## src/rtl/host_launch_ctrl.sv

```systemverilog
// Host-side kernel launch sequencer: programs the DCR thread count, pulses
// gpu_start, watches gpu_done with a watchdog, and recovers via GPU soft reset.
module host_launch_ctrl #(
  parameter int unsigned DATA_BITS       = 8,
  parameter int unsigned TIMEOUT_BITS    = 16,
  parameter int unsigned DEFAULT_TIMEOUT = 200,
  parameter int unsigned RECOVER_CYCLES  = 2
) (
  input  logic                    clk,
  input  logic                    reset,
  input  logic                    host_cmd_valid,
  output logic                    host_cmd_ready,
  input  logic [1:0]              host_cmd_op,
  input  logic [TIMEOUT_BITS-1:0] host_cmd_data,
  output logic                    dcr_write_enable,
  output logic [DATA_BITS-1:0]    dcr_data,
  output logic                    gpu_start,
  output logic                    gpu_reset,
  input  logic                    gpu_done,
  output logic                    busy,
  output logic                    done_flag,
  output logic                    timeout_flag,
  output logic                    abort_flag,
  output logic                    err_flag,
  output logic [TIMEOUT_BITS-1:0] cycle_count,
  output logic                    irq
);

  localparam int unsigned REC_W = (RECOVER_CYCLES > 1) ? $clog2(RECOVER_CYCLES) : 1;

  localparam logic [1:0] OP_SET_THREADS = 2'b00;
  localparam logic [1:0] OP_SET_TIMEOUT = 2'b01;
  localparam logic [1:0] OP_LAUNCH      = 2'b10;
  localparam logic [1:0] OP_ABORT       = 2'b11;

  typedef enum logic [2:0] {
    S_IDLE    = 3'd0,
    S_CFG     = 3'd1,
    S_START   = 3'd2,
    S_RUN     = 3'd3,
    S_RECOVER = 3'd4
  } state_t;

  state_t state_q, state_d;

  logic [DATA_BITS-1:0]    thread_q, thread_d;
  logic [TIMEOUT_BITS-1:0] timeout_q, timeout_d;
  logic [TIMEOUT_BITS-1:0] run_limit_q, run_limit_d;
  logic [TIMEOUT_BITS-1:0] cycle_count_q, cycle_count_d;
  logic [REC_W-1:0]        rec_cnt_q, rec_cnt_d;
  logic [DATA_BITS-1:0]    dcr_data_q, dcr_data_d;
  logic                    dcr_we_q, dcr_we_d;
  logic                    gpu_start_q, gpu_start_d;
  logic                    gpu_reset_q, gpu_reset_d;
  logic                    busy_q, busy_d;
  logic                    done_q, done_d;
  logic                    timeout_flag_q, timeout_flag_d;
  logic                    abort_q, abort_d;
  logic                    err_q, err_d;
  logic                    irq_q, irq_d;

  logic                    cmd_acc;
  logic                    abort_acc;
  logic                    timeout_hit;
  logic                    rec_last;
  logic [TIMEOUT_BITS-1:0] cnt_inc;
  logic [TIMEOUT_BITS-1:0] cnt_sat;

  assign host_cmd_ready = (state_q == S_IDLE) || (state_q == S_RUN);
  assign cmd_acc        = host_cmd_valid && host_cmd_ready;
  assign abort_acc      = cmd_acc && (host_cmd_op == OP_ABORT);
  assign cnt_inc        = cycle_count_q + TIMEOUT_BITS'(1);
  assign cnt_sat        = (&cycle_count_q) ? cycle_count_q : cnt_inc;
  // A zero run_limit disables the watchdog; the +1 compare ends RUN after exactly L cycles.
  assign timeout_hit    = (run_limit_q != '0) && (cnt_inc == run_limit_q);
  assign rec_last       = (rec_cnt_q == REC_W'(RECOVER_CYCLES - 1));

  // State register
  always_ff @(posedge clk or negedge reset) begin
    if (!reset) state_q <= S_RECOVER;
    else        state_q <= state_d;
  end

  // Next-state logic
  always_comb begin
    state_d = state_q;
    unique case (state_q)
      S_IDLE: begin
        if (cmd_acc && (host_cmd_op == OP_LAUNCH) && (thread_q != '0)) state_d = S_CFG;
      end
      S_CFG:   state_d = S_START;
      S_START: state_d = S_RUN;
      S_RUN: begin
        if (gpu_done)         state_d = S_IDLE;
        else if (abort_acc)   state_d = S_RECOVER;
        else if (timeout_hit) state_d = S_RECOVER;
      end
      S_RECOVER: begin
        if (rec_last) state_d = S_IDLE;
      end
      default: state_d = S_RECOVER;
    endcase
  end

  // Output and datapath next values
  always_comb begin
    thread_d       = thread_q;
    timeout_d      = timeout_q;
    run_limit_d    = run_limit_q;
    cycle_count_d  = cycle_count_q;
    dcr_data_d     = dcr_data_q;
    done_d         = done_q;
    timeout_flag_d = timeout_flag_q;
    abort_d        = abort_q;
    err_d          = err_q;
    rec_cnt_d      = '0;
    dcr_we_d       = (state_d == S_CFG);
    gpu_start_d    = (state_d == S_START);
    gpu_reset_d    = (state_d == S_RECOVER);
    busy_d         = (state_d != S_IDLE);
    irq_d          = (state_q == S_RUN) && (state_d != S_RUN);

    if ((state_q == S_RECOVER) && (state_d == S_RECOVER)) rec_cnt_d = rec_cnt_q + REC_W'(1);

    unique case (state_q)
      S_IDLE: begin
        if (cmd_acc) begin
          unique case (host_cmd_op)
            OP_SET_THREADS: thread_d  = host_cmd_data[DATA_BITS-1:0];
            OP_SET_TIMEOUT: timeout_d = host_cmd_data;
            OP_LAUNCH: begin
              if (thread_q == '0) begin
                err_d = 1'b1;
              end else begin
                done_d         = 1'b0;
                timeout_flag_d = 1'b0;
                abort_d        = 1'b0;
                err_d          = 1'b0;
                cycle_count_d  = '0;
                run_limit_d    = timeout_q;
                dcr_data_d     = thread_q;
              end
            end
            default: ;
          endcase
        end
      end
      S_RUN: begin
        // Configuration and launch commands are refused while a kernel runs.
        if (cmd_acc && (host_cmd_op != OP_ABORT)) err_d = 1'b1;
        if (gpu_done) begin
          cycle_count_d = cnt_sat;
          done_d        = 1'b1;
        end else if (abort_acc) begin
          cycle_count_d = cnt_sat;
          abort_d       = 1'b1;
        end else if (timeout_hit) begin
          cycle_count_d  = run_limit_q;
          timeout_flag_d = 1'b1;
        end else begin
          cycle_count_d = cnt_sat;
        end
      end
      default: ;
    endcase
  end

  // Datapath and registered outputs
  always_ff @(posedge clk or negedge reset) begin
    if (!reset) begin
      thread_q       <= '0;
      timeout_q      <= TIMEOUT_BITS'(DEFAULT_TIMEOUT);
      run_limit_q    <= TIMEOUT_BITS'(DEFAULT_TIMEOUT);
      cycle_count_q  <= '0;
      rec_cnt_q      <= '0;
      dcr_data_q     <= '0;
      dcr_we_q       <= 1'b0;
      gpu_start_q    <= 1'b0;
      gpu_reset_q    <= 1'b1;
      busy_q         <= 1'b1;
      done_q         <= 1'b0;
      timeout_flag_q <= 1'b0;
      abort_q        <= 1'b0;
      err_q          <= 1'b0;
      irq_q          <= 1'b0;
    end else begin
      thread_q       <= thread_d;
      timeout_q      <= timeout_d;
      run_limit_q    <= run_limit_d;
      cycle_count_q  <= cycle_count_d;
      rec_cnt_q      <= rec_cnt_d;
      dcr_data_q     <= dcr_data_d;
      dcr_we_q       <= dcr_we_d;
      gpu_start_q    <= gpu_start_d;
      gpu_reset_q    <= gpu_reset_d;
      busy_q         <= busy_d;
      done_q         <= done_d;
      timeout_flag_q <= timeout_flag_d;
      abort_q        <= abort_d;
      err_q          <= err_d;
      irq_q          <= irq_d;
    end
  end

  assign dcr_write_enable = dcr_we_q;
  assign dcr_data         = dcr_data_q;
  assign gpu_start        = gpu_start_q;
  assign gpu_reset        = gpu_reset_q;
  assign busy             = busy_q;
  assign done_flag        = done_q;
  assign timeout_flag     = timeout_flag_q;
  assign abort_flag       = abort_q;
  assign err_flag         = err_q;
  assign cycle_count      = cycle_count_q;
  assign irq              = irq_q;

endmodule

```

## config.mk

```make
export PLATFORM = ihp-sg13g2
export DESIGN_NAME = host_launch_ctrl
export DESIGN_NICKNAME = d
export VERILOG_FILES = /design/src/rtl/host_launch_ctrl.sv
export SDC_FILE = /design/constraint.sdc
export NUM_CORES = 1
export LEC_CHECK = 0
export BUFFER_PORTS_ARGS = -buffer_cell sg13g2_buf_2
export CAP_MARGIN = 30
export CORE_MARGIN = 24
export CORE_UTILIZATION = 35
export DETAILED_ROUTE_END_ITERATION = 10
export GPL_ROUTABILITY_DRIVEN = 0
export SKIP_CTS_REPAIR_TIMING = 1
export SLEW_MARGIN = 15
export SYNTH_ARGS = -nofsm -noshare
export SYNTH_HDL_FRONTEND = slang
export SYNTH_SLANG_ARGS = --single-unit
```

## constraint.sdc

```tcl
create_clock -name clk -period 1.7 [get_ports clk]
set_input_delay 0.34 -clock clk [delete_from_list [all_inputs] [get_ports clk]]
set_output_delay 0.34 -clock clk [all_outputs]
set_load 0.02 [all_outputs]
```

---- Word-level counts from Yosys, hierarchy flattened ----
Cells that the tools add are included.
storage, ports and cells
  flip-flop bits (word level) ............. 77
  latch bits .............................. 0
  bits in writable memories ............... 0
  memory bits (read-only) ................. 0
  input port bits ......................... 22
  logic and storage cells ................. 98
  memories ................................ 0
cells by class
  $add $sub $neg .......................... 2
  multipliers ............................. 0
  divide/modulo/power cells ............... 0
  magnitude comparators ................... 0
  equality and inequality tests ........... 22
  shifts and indexed selects .............. 0
  multiplexer cells ....................... 32
  bitwise gates (word level) .............. 1
  reduce and logical (&&, ||, !) cells .... 25
operators by type and width
  kind                                                                     count
  16-bit two-way mux                                                       7
  16-bit one-hot mux with 2 select lines                                   1
  16-bit by 1-bit adder with 16-bit output, second input constant          1
  16-bit == test                                                           1
  2-bit inequality test, second input constant                             8
  16-bit AND reduction                                                     1
  16-bit nonzero test                                                      1
  3-bit two-way mux                                                        5
  3-bit one-hot mux with 5 select lines                                    1
  1-bit two-way mux                                                        14
  4-bit AND reduction                                                      3
  3-bit by 2-bit == test with 1-bit output, second input constant          3
  1-bit logical AND                                                        8
  8-bit logical NOT                                                        1
  1-bit one-hot mux with 2 select lines                                    4
  8-bit nonzero test                                                       1
  7-bit AND reduction                                                      1
  3-bit by 1-bit == test with 1-bit output, second input constant          2
  3-bit == test, second input constant                                     2
  3-bit AND reduction                                                      2
  6-bit AND reduction                                                      1
  5-bit AND reduction                                                      1
  2-bit == test, second input constant                                     2
  2-bit by 1-bit inequality test with 1-bit output, second input constant  2
  other kinds (9)                                                          9

---- Logic depth before layout (Yosys ltp) ----
Gate-level depths: netlist of run 1.
  depth in word-level cells ............... 10
  gate-level depth with buffers ........... 10

---- Worst setup path before layout of run 1 ----
Ideal clock, no wire load.
  kind .................................... flip-flop to flip-flop
  start point ............................. register cycle_count_q[1], in the netlist cycle_count[1]
  end point ............................... register gpu_reset_q, in the netlist gpu_reset
  library setup time ...................... 0.119 ns
  data arrival time ....................... 1.485 ns
  data required time ...................... 1.581 ns
  slack ................................... 0.096 ns
  stages on the path, launching flop included .. 9
  period minus slack after synthesis ...... 1.604 ns
  cells stage by stage .................... dfrbpq_1 -> buf_16 -> nand4_1 -> nor4_2 -> and3_1 -> xnor2_1 -> o21ai_1 -> or4_1 -> a21o_1
between the ends
  longest elaborated chain between the ends .. 8
RTL lines
  item                                      line  text
  from (decl)                               49    logic [TIMEOUT_BITS-1:0] cycle_count_q, cycle_count_d;
  from (signal assigned)                    190   cycle_count_q <= cycle_count_d;
  16-bit by 1-bit adder with 16-bit output  72    assign cnt_inc = cycle_count_q + TIMEOUT_BITS'(1);
  16-bit == test                            75    assign timeout_hit = (run_limit_q != '0) && (cnt_inc == run_limit_q);
  1-bit logical AND                         75
  3-bit two-way mux                         96    else if (timeout_hit) state_d = S_RECOVER;
  3-bit two-way mux                         95    else if (abort_acc) state_d = S_RECOVER;
  3-bit two-way mux                         94    if (gpu_done) state_d = S_IDLE;
  3-bit one-hot mux with 5 select lines     87    unique case (state_q)
  3-bit == test                             119   gpu_reset_d = (state_d == S_RECOVER);
  to (signal assigned)                      195   gpu_reset_q <= gpu_reset_d;
  to (decl)                                 54    logic gpu_reset_q, gpu_reset_d;
No other way between the ends.
A chain may end at the register's enable or synchronous reset.

---- Worst setup path in the final report of run 1 ----
  start point ............................. register cycle_count_q[4], in the netlist cycle_count[4]
  end point ............................... register gpu_reset_q, in the netlist gpu_reset
Same word-level chain as after synthesis.

==> results_dict.tcl, run 1 <==
set metrics [dict create \
    timing.final.crit_share 0.925 \
    relSlewSlack 0.874 \
    grt_remaining_overflow 0 \
    core_um2 19100 \
    post_drt_via_cell_ratio 6.40 \
    fin_worst_skew_ps 5.03 \
    critPathKind "reg -> reg" \
    global_route_wire_length_before_repair_um 22200 \
    final_area_um2 8460 \
    detail_route.first_pass.iterations 4 \
    critical_path.cell_chain "nand4_1 > nor4_2 > buf_2 > xnor2_1 > nor3_1 > o21ai_1 > or4_1 > a21o_1" \
    type_of_element_capturing_the_critical_path "register" \
    grt_max_degree 17 \
    setup_viol 0 \
    grt_setup_unrepaired "false" \
    finalWorstSetupSlack_ps 127 \
    numClockSinks 76 \
    max_clock_freq_mhz 636 \
    result_of_the_run "finished, violations left" \
    number_of_max_fanout_violations_in_the_final_report 1 \
    n_tap_cell 0 \
    num_rows 36 \
    synthesis.instances 384 \
    cellLeakagePower_nw 722 \
    starting_density_of_the_core 0.364 \
    seq_total_area_yosys 0.535 \
    violated_checks "fanout limit" \
    summed_instance_area_of_the_synthesized_netlist_um2 6960 \
    fin_tns_setup_ps 0 \
    power_per_cell_area_nw_per_um2 852 \
    maxCapViolations 0 \
    worstSkewPairLatency_ps 290 \
    worstMarginPinSlew_ps 316 \
    final_core_utilization 0.442 \
    antenna_violating_nets_post_route 0 \
    place_worst_setup_slack_ps 80.9 \
    syn-mean-instance-area_um2 18.1 \
    detail_route.iter0.violations 202 \
    area_enclosed_by_the_die_boundary_um2 35700 \
    drc_viols 0 \
    maxSlewViolCount 0 \
    cp-start-kind "register" \
    root_buffer "sg13g2_buf_8" \
    tritoncts.num_buffers 17 \
    vias 3143 \
    arrival_ps 1750 \
    tritoncts "built" \
    synth_seq_cells 76 \
    routedWlPerCell_um 28.9 \
    layoutNonFillerInstCount 491 \
    finalNetCount 511 \
    nFillCells 1127 \
    critPathRequiredTime_ps 1870 \
    port_buffers 55 \
    dp_hpwl_um 11400 \
    i_o_pins 56 \
    max_stage_delay_ps 260 \
    die_width_um 189 \
    critical_path.slowest_cell "sg13g2_or4_1" \
    antenna_found_initial 0 \
    power.ir.vdd_worst_mv 7.46 \
    yosysWarnings 1 \
    holdCritPathClass "in -> reg" \
    globalRouteTotalUtil 0.0541 \
    cell_variety_after_synth 30 \
    synthesis.nets 406 \
    ctsHtreeMaxLevel 4 \
    syn_to_final_growth_pct 21.5 \
    fin_crit_ps 1570 \
    chipHeight_um 189 \
    routed_wire_length_um 14200 \
    cts_buffer_depth 2 \
    numPlacedInstances 468 \
    area_after_dpl_um2 7640 \
    first_global_vias 3285 \
    report.final.hold_viol_count 0 \
    antenna-diode-count 0 \
    layout-drive-gt1-share 0.173 \
    clkSlewWorstSetupHoldPaths_ps 30 \
    worst_path_maximum_fanout 4 \
]
## area by class of cell
class / instances / area, um^2 / area share
Clock buffer: 17 / 749 / 0.0886
Clock inverter: 4 / 21.8 / 0.00258
Inverter: 25 / 138 / 0.0163
Multi-Input combinational cell: 264 / 2940 / 0.348
Sequential cell: 76 / 3720 / 0.440
Timing Repair Buffer: 105 / 882 / 0.104
## metrics by stage
| step | total power [mW] | hold slack (ps) |
|---|---|---|
| after floorplan | 4.65 | 238 |
| after global placement | 5.18 | 253 |
| after detailed placement | 5.26 | 253 |
| after CTS | 7.26 | 195 |
| after global routing | 7.55 | 183 |
| final | 7.21 | 205 |
## cells in the mapped netlist
master / count / area share
sg13g2_dfrbpq_1: 76 / 0.53
sg13g2_o21ai_1: 51 / 0.066
sg13g2_mux2_1: 43 / 0.11
sg13g2_a21oi_1: 24 / 0.031
sg13g2_inv_1: 24 / 0.019
sg13g2_nor2_1: 23 / 0.024
sg13g2_nand2_1: 22 / 0.023
sg13g2_buf_1: 16 / 0.017
sg13g2_nand3_1: 13 / 0.017
sg13g2_nor3_1: 11 / 0.014
sg13g2_nor4_1: 11 / 0.017
sg13g2_nor2b_1: 8 / 0.010
sg13g2_nand4_1: 7 / 0.011
sg13g2_xnor2_1: 7 / 0.015
sg13g2_a22oi_1: 6 / 0.0094
sg13g2_nand2b_1: 6 / 0.0078
sg13g2_a21o_1: 5 / 0.0091
sg13g2_and3_1: 5 / 0.0091
sg13g2_xor2_1: 5 / 0.010
sg13g2_and2_1: 4 / 0.0052
sg13g2_nand3b_1: 3 / 0.0055
sg13g2_and4_1: 2 / 0.0042
sg13g2_buf_2: 2 / 0.0026
sg13g2_nor4_2: 2 / 0.0063
sg13g2_or3_1: 2 / 0.0036
sg13g2_or4_1: 2 / 0.0042
sg13g2_a221oi_1: 1 / 0.0021
sg13g2_buf_16: 1 / 0.0065
sg13g2_inv_2: 1 / 0.0010
sg13g2_or2_1: 1 / 0.0013
## power breakdown
part | internal (mW) | switching [mW] | total [mW]
registers | 3.31 | 0.324 | 3.63
clock network | 1.41 | 0.578 | 1.99
logic | 0.718 | 0.863 | 1.58
## per-layer routing
layer,global-route usage,routed length (um),vias up
Metal3,0.0791,5870,82
Metal2,0.143,7890,1426
Metal4,0.00210,428,3
Metal1,-,-,1632
Metal5,0,7,-
## final timing paths
path | from | end | slack, ps | cells past startpoint
min | host_cmd_data[3] | timeout_q[3] | 210 | 2
max reg2reg | cycle_count[4] | gpu_reset | 130 | 8
max in group asynchronous | reset | dcr_write_enable | 930 | 3
min in group asynchronous | reset | dcr_data[0] | 290 | 1
min reg2reg | rec_cnt_q | rec_cnt_q | 260 | 1
max | cycle_count[4] | gpu_reset | 130 | 8
## cells in the final DEF, fill, tap and decap left out
cell type,n
sg13g2_or3_1,2
sg13g2_and2_1,4
sg13g2_nand4_1,7
sg13g2_nor2b_1,8
sg13g2_buf_8,1
sg13g2_nand3_1,13
sg13g2_xor2_1,5
sg13g2_or4_1,2
sg13g2_nor4_1,9
sg13g2_buf_16,16
sg13g2_nand3b_1,3
sg13g2_and3_1,5
sg13g2_inv_1,28
sg13g2_dfrbpq_1,76
sg13g2_buf_1,42
sg13g2_inv_2,1
sg13g2_a21oi_1,24
sg13g2_nor4_2,4
sg13g2_and4_1,2
sg13g2_or2_1,1
sg13g2_nor2_1,23
sg13g2_a22oi_1,6
sg13g2_buf_4,1
sg13g2_nor3_1,11
sg13g2_o21ai_1,51
sg13g2_a21o_1,5
sg13g2_mux2_1,43
sg13g2_buf_2,62
sg13g2_xnor2_1,7
sg13g2_nand2b_1,6
sg13g2_a221oi_1,1
sg13g2_nand2_1,22
## registers in the layout (all words and copies together) (netlist names), 2 cells and up
name / cells
cycle_count: 16
run_limit_q: 16
timeout_q: 16
dcr_data: 8
thread_q: 8
state_q: 2
## logic make-up after synthesis
| group | count (synthesis) | synth area share |
|---|---|---|
| multiplexers | 43 | 0.112 |
| XOR/XNOR | 12 | 0.0250 |
| flip-flops | 76 | 0.535 |
| buffers and inverters | 44 | 0.0456 |
| AND/OR/NAND/NOR | 122 | 0.164 |
| AO/OA/AOI/OAI | 87 | 0.118 |
## critical path: cells and delay by family, from the launching register on
kind | cells | cell delay, ps
compound gates | 2 | 280
xor+xnor | 1 | 70
buf+inv | 1 | 130
flops | 1 | 190
simple gates | 4 | 780
Power figures use the tool's default switching activity.
==> inputs of run 2 (changes only) <==
clock period = 1.4 ns   (was 1.7 ns; I/O delays follow)
==> run 2 against run 1 <==
Against the previous run:
- the flow finishes with violations (fanout limit, setup timing)
- critical path type unchanged
- die area unchanged
- largest power group unchanged
- core utilization up 2.8 points
- register-to-register slack got worse by 210 ps
- clock-buffer cell count grew 11
- sequential power up 21%
- critical path depth did not move
- via count is 8.2% higher
- flip-flop and latch count did not move
- worst setup slack lost 210 ps
- highest routed layer is now Metal4
==> results_dict.tcl, run 2 (synthesis gave the netlist of run 1 again) <==
set metrics [dict create \
    detail_route.iter0.violations 208 \
    critPathCapture "gpu_reset" \
    critPathKind "reg -> reg" \
    cts_buffer_depth 2 \
    arrival_ps 1660 \
    maxSlewViolCount 0 \
    worstMarginPinSlew_ps 241 \
    vias 3401 \
    setup_viol 5 \
    grt_setup_unrepaired "true" \
    fin_crit_ps 1480 \
    routed_wire_length_um 14700 \
    tritoncts.num_buffers 17 \
    post-layout-total-power_mw 9.01 \
    n_tap_cell 0 \
    core_um2 19100 \
    power_frac_clock 0.285 \
    number_of_max_fanout_violations_in_the_final_report 1 \
    critPathRequiredTime_ps 1580 \
    place_worst_setup_slack_ps -109 \
    layoutNonFillerInstCount 548 \
    seq_power_share 0.486 \
    post_drt_via_cell_ratio 6.21 \
    power_per_cell_area_nw_per_um2 1000 \
    globalRouteTotalUtil 0.0558 \
    tritoncts "built" \
    area_enclosed_by_the_die_boundary_um2 35700 \
    intPower_mw 6.80 \
    root_buffer "sg13g2_buf_8" \
    antenna_violating_nets_post_route 0 \
    detail_route.first_pass.iterations 4 \
    num_rows 36 \
    worstSkewPairLatency_ps 300 \
    result_of_the_run "finished, violations left" \
    r2r_start "cycle_count[3]" \
    i_o_pins 56 \
    min_from "host_cmd_data[7]" \
    holdCritPathClass "in -> reg" \
    first_global_vias 3341 \
    fin_worst_skew_ps 5.60 \
    finalNetCount 557 \
    grt_remaining_overflow 0 \
    numClockSinks 76 \
    numPlacedInstances 507 \
    rr_endpoint "gpu_reset" \
    nFillCells 1085 \
    global_route_wire_length_before_repair_um 22700 \
    dp_hpwl_um 11600 \
    type_of_element_capturing_the_critical_path "register" \
    fin_tns_setup_ps -289 \
    cellLeakagePower_nw 702 \
    antenna_found_initial 0 \
    worst_path_maximum_fanout 3 \
    comb_pwr_share 0.230 \
    relSlewSlack 0.904 \
    finalWorstSetupSlack_ps -81.3 \
    maxCapViolations 0 \
    routedWlPerCell_um 26.8 \
    report.final.hold_viol_count 0 \
    p_switching_mw 2.21 \
    grt_max_degree 17 \
    starting_density_of_the_core 0.364 \
    reg2regPathDepth 8 \
    timing.final.crit_share 1.06 \
    chipHeight_um 189 \
    ctsHtreeMaxLevel 4 \
    layout_commonest_cell "sg13g2_buf_1" \
    register_to_register_setup_slack_ps -80 \
    max_clock_freq_mhz 675 \
    antenna-diode-count 0 \
    syn_to_final_growth_pct 29.1 \
    drc_viols 0 \
    violated_checks "fanout limit, setup timing" \
    power.ir.vdd_worst_mv 10.4 \
    die_width_um 189 \
    layout-drive-gt1-share 0.199 \
    power_switching_share 0.245 \
    cp-start-kind "register" \
    critical_path.startpoint "cycle_count[3]" \
    clkSlewWorstSetupHoldPaths_ps 30 \
    port_buffers 55 \
    layout.cells.most_common_list "sg13g2_buf_1, sg13g2_dfrbpq_1, sg13g2_buf_2, sg13g2_o21ai_1, sg13g2_mux2_1" \
]
run 2: changes by cell type in the layout (fill, tap and decap cells not counted):
cell,change
sg13g2_buf_8,+4
sg13g2_and3_2,+2
sg13g2_nor2_1,-1
sg13g2_and2_1,-1
sg13g2_buf_1,+42
sg13g2_dfrbpq_1,-5
sg13g2_buf_4,+3
sg13g2_buf_2,+8
sg13g2_dfrbpq_2,+5
sg13g2_nor2_2,+1
sg13g2_and3_1,-2
sg13g2_and2_2,+1
run 2: worst min-delay path by stage:
stage	end	slack (ps)	depth (start not counted)
after detailed placement	rec_cnt_q	270	1
after CTS	timeout_q[3]	140	2
final	timeout_q[7]	150	2
after floorplan	rec_cnt_q	240	1
after global placement	rec_cnt_q	260	1
after global routing	timeout_q[3]	130	2
run 2: critical path, stage by stage (launching register included):
cell and delay, ps:
sg13g2_dfrbpq_2 180, sg13g2_nand4_1 160, sg13g2_buf_1 110, sg13g2_or3_1 190, sg13g2_mux2_1 150, sg13g2_mux2_1 110
sg13g2_o21ai_1 70, sg13g2_or4_1 260, sg13g2_a21o_1 120
run 2: final cells by class:
class	count	area, um^2	share of cell area
clock buffers	28	829	0.0923
clock inverters	4	21.8	0.00242
inverters	25	138	0.0153
multi-input cells	264	2950	0.328
flip-flops and latches	76	3730	0.415
repair buffers	151	1320	0.147
run 2: power groups by stage:
stage	logic [mW]	registers, mW	clock network (mW)
after floorplan	1.19	4.46	0
after global placement	1.96	4.39	0
after detailed placement	2.01	4.40	0
after CTS	2.03	4.38	2.59
after global routing	2.29	4.45	2.70
final	2.07	4.38	2.56
run 2: routing by layer:
| layer | vias to the layer above | GRT usage | wire length, um |
|---|---|---|---|
| Metal1 | 1744 | - | - |
| Metal2 | 1556 | 0.144 | 8110 |
| Metal3 | 101 | 0.0859 | 6100 |
| Metal4 | 0 | 0 | 488 |
| Metal5 | - | 0 | 0 |
run 2: through the flow:
step,hold slack (ps),area [um^2],util
after floorplan,238,6970,-
after global placement,255,8000,0.418
after detailed placement,269,8000,0.418
after CTS,137,8850,0.463
after global routing,129,8980,0.469
final,146,8980,0.469
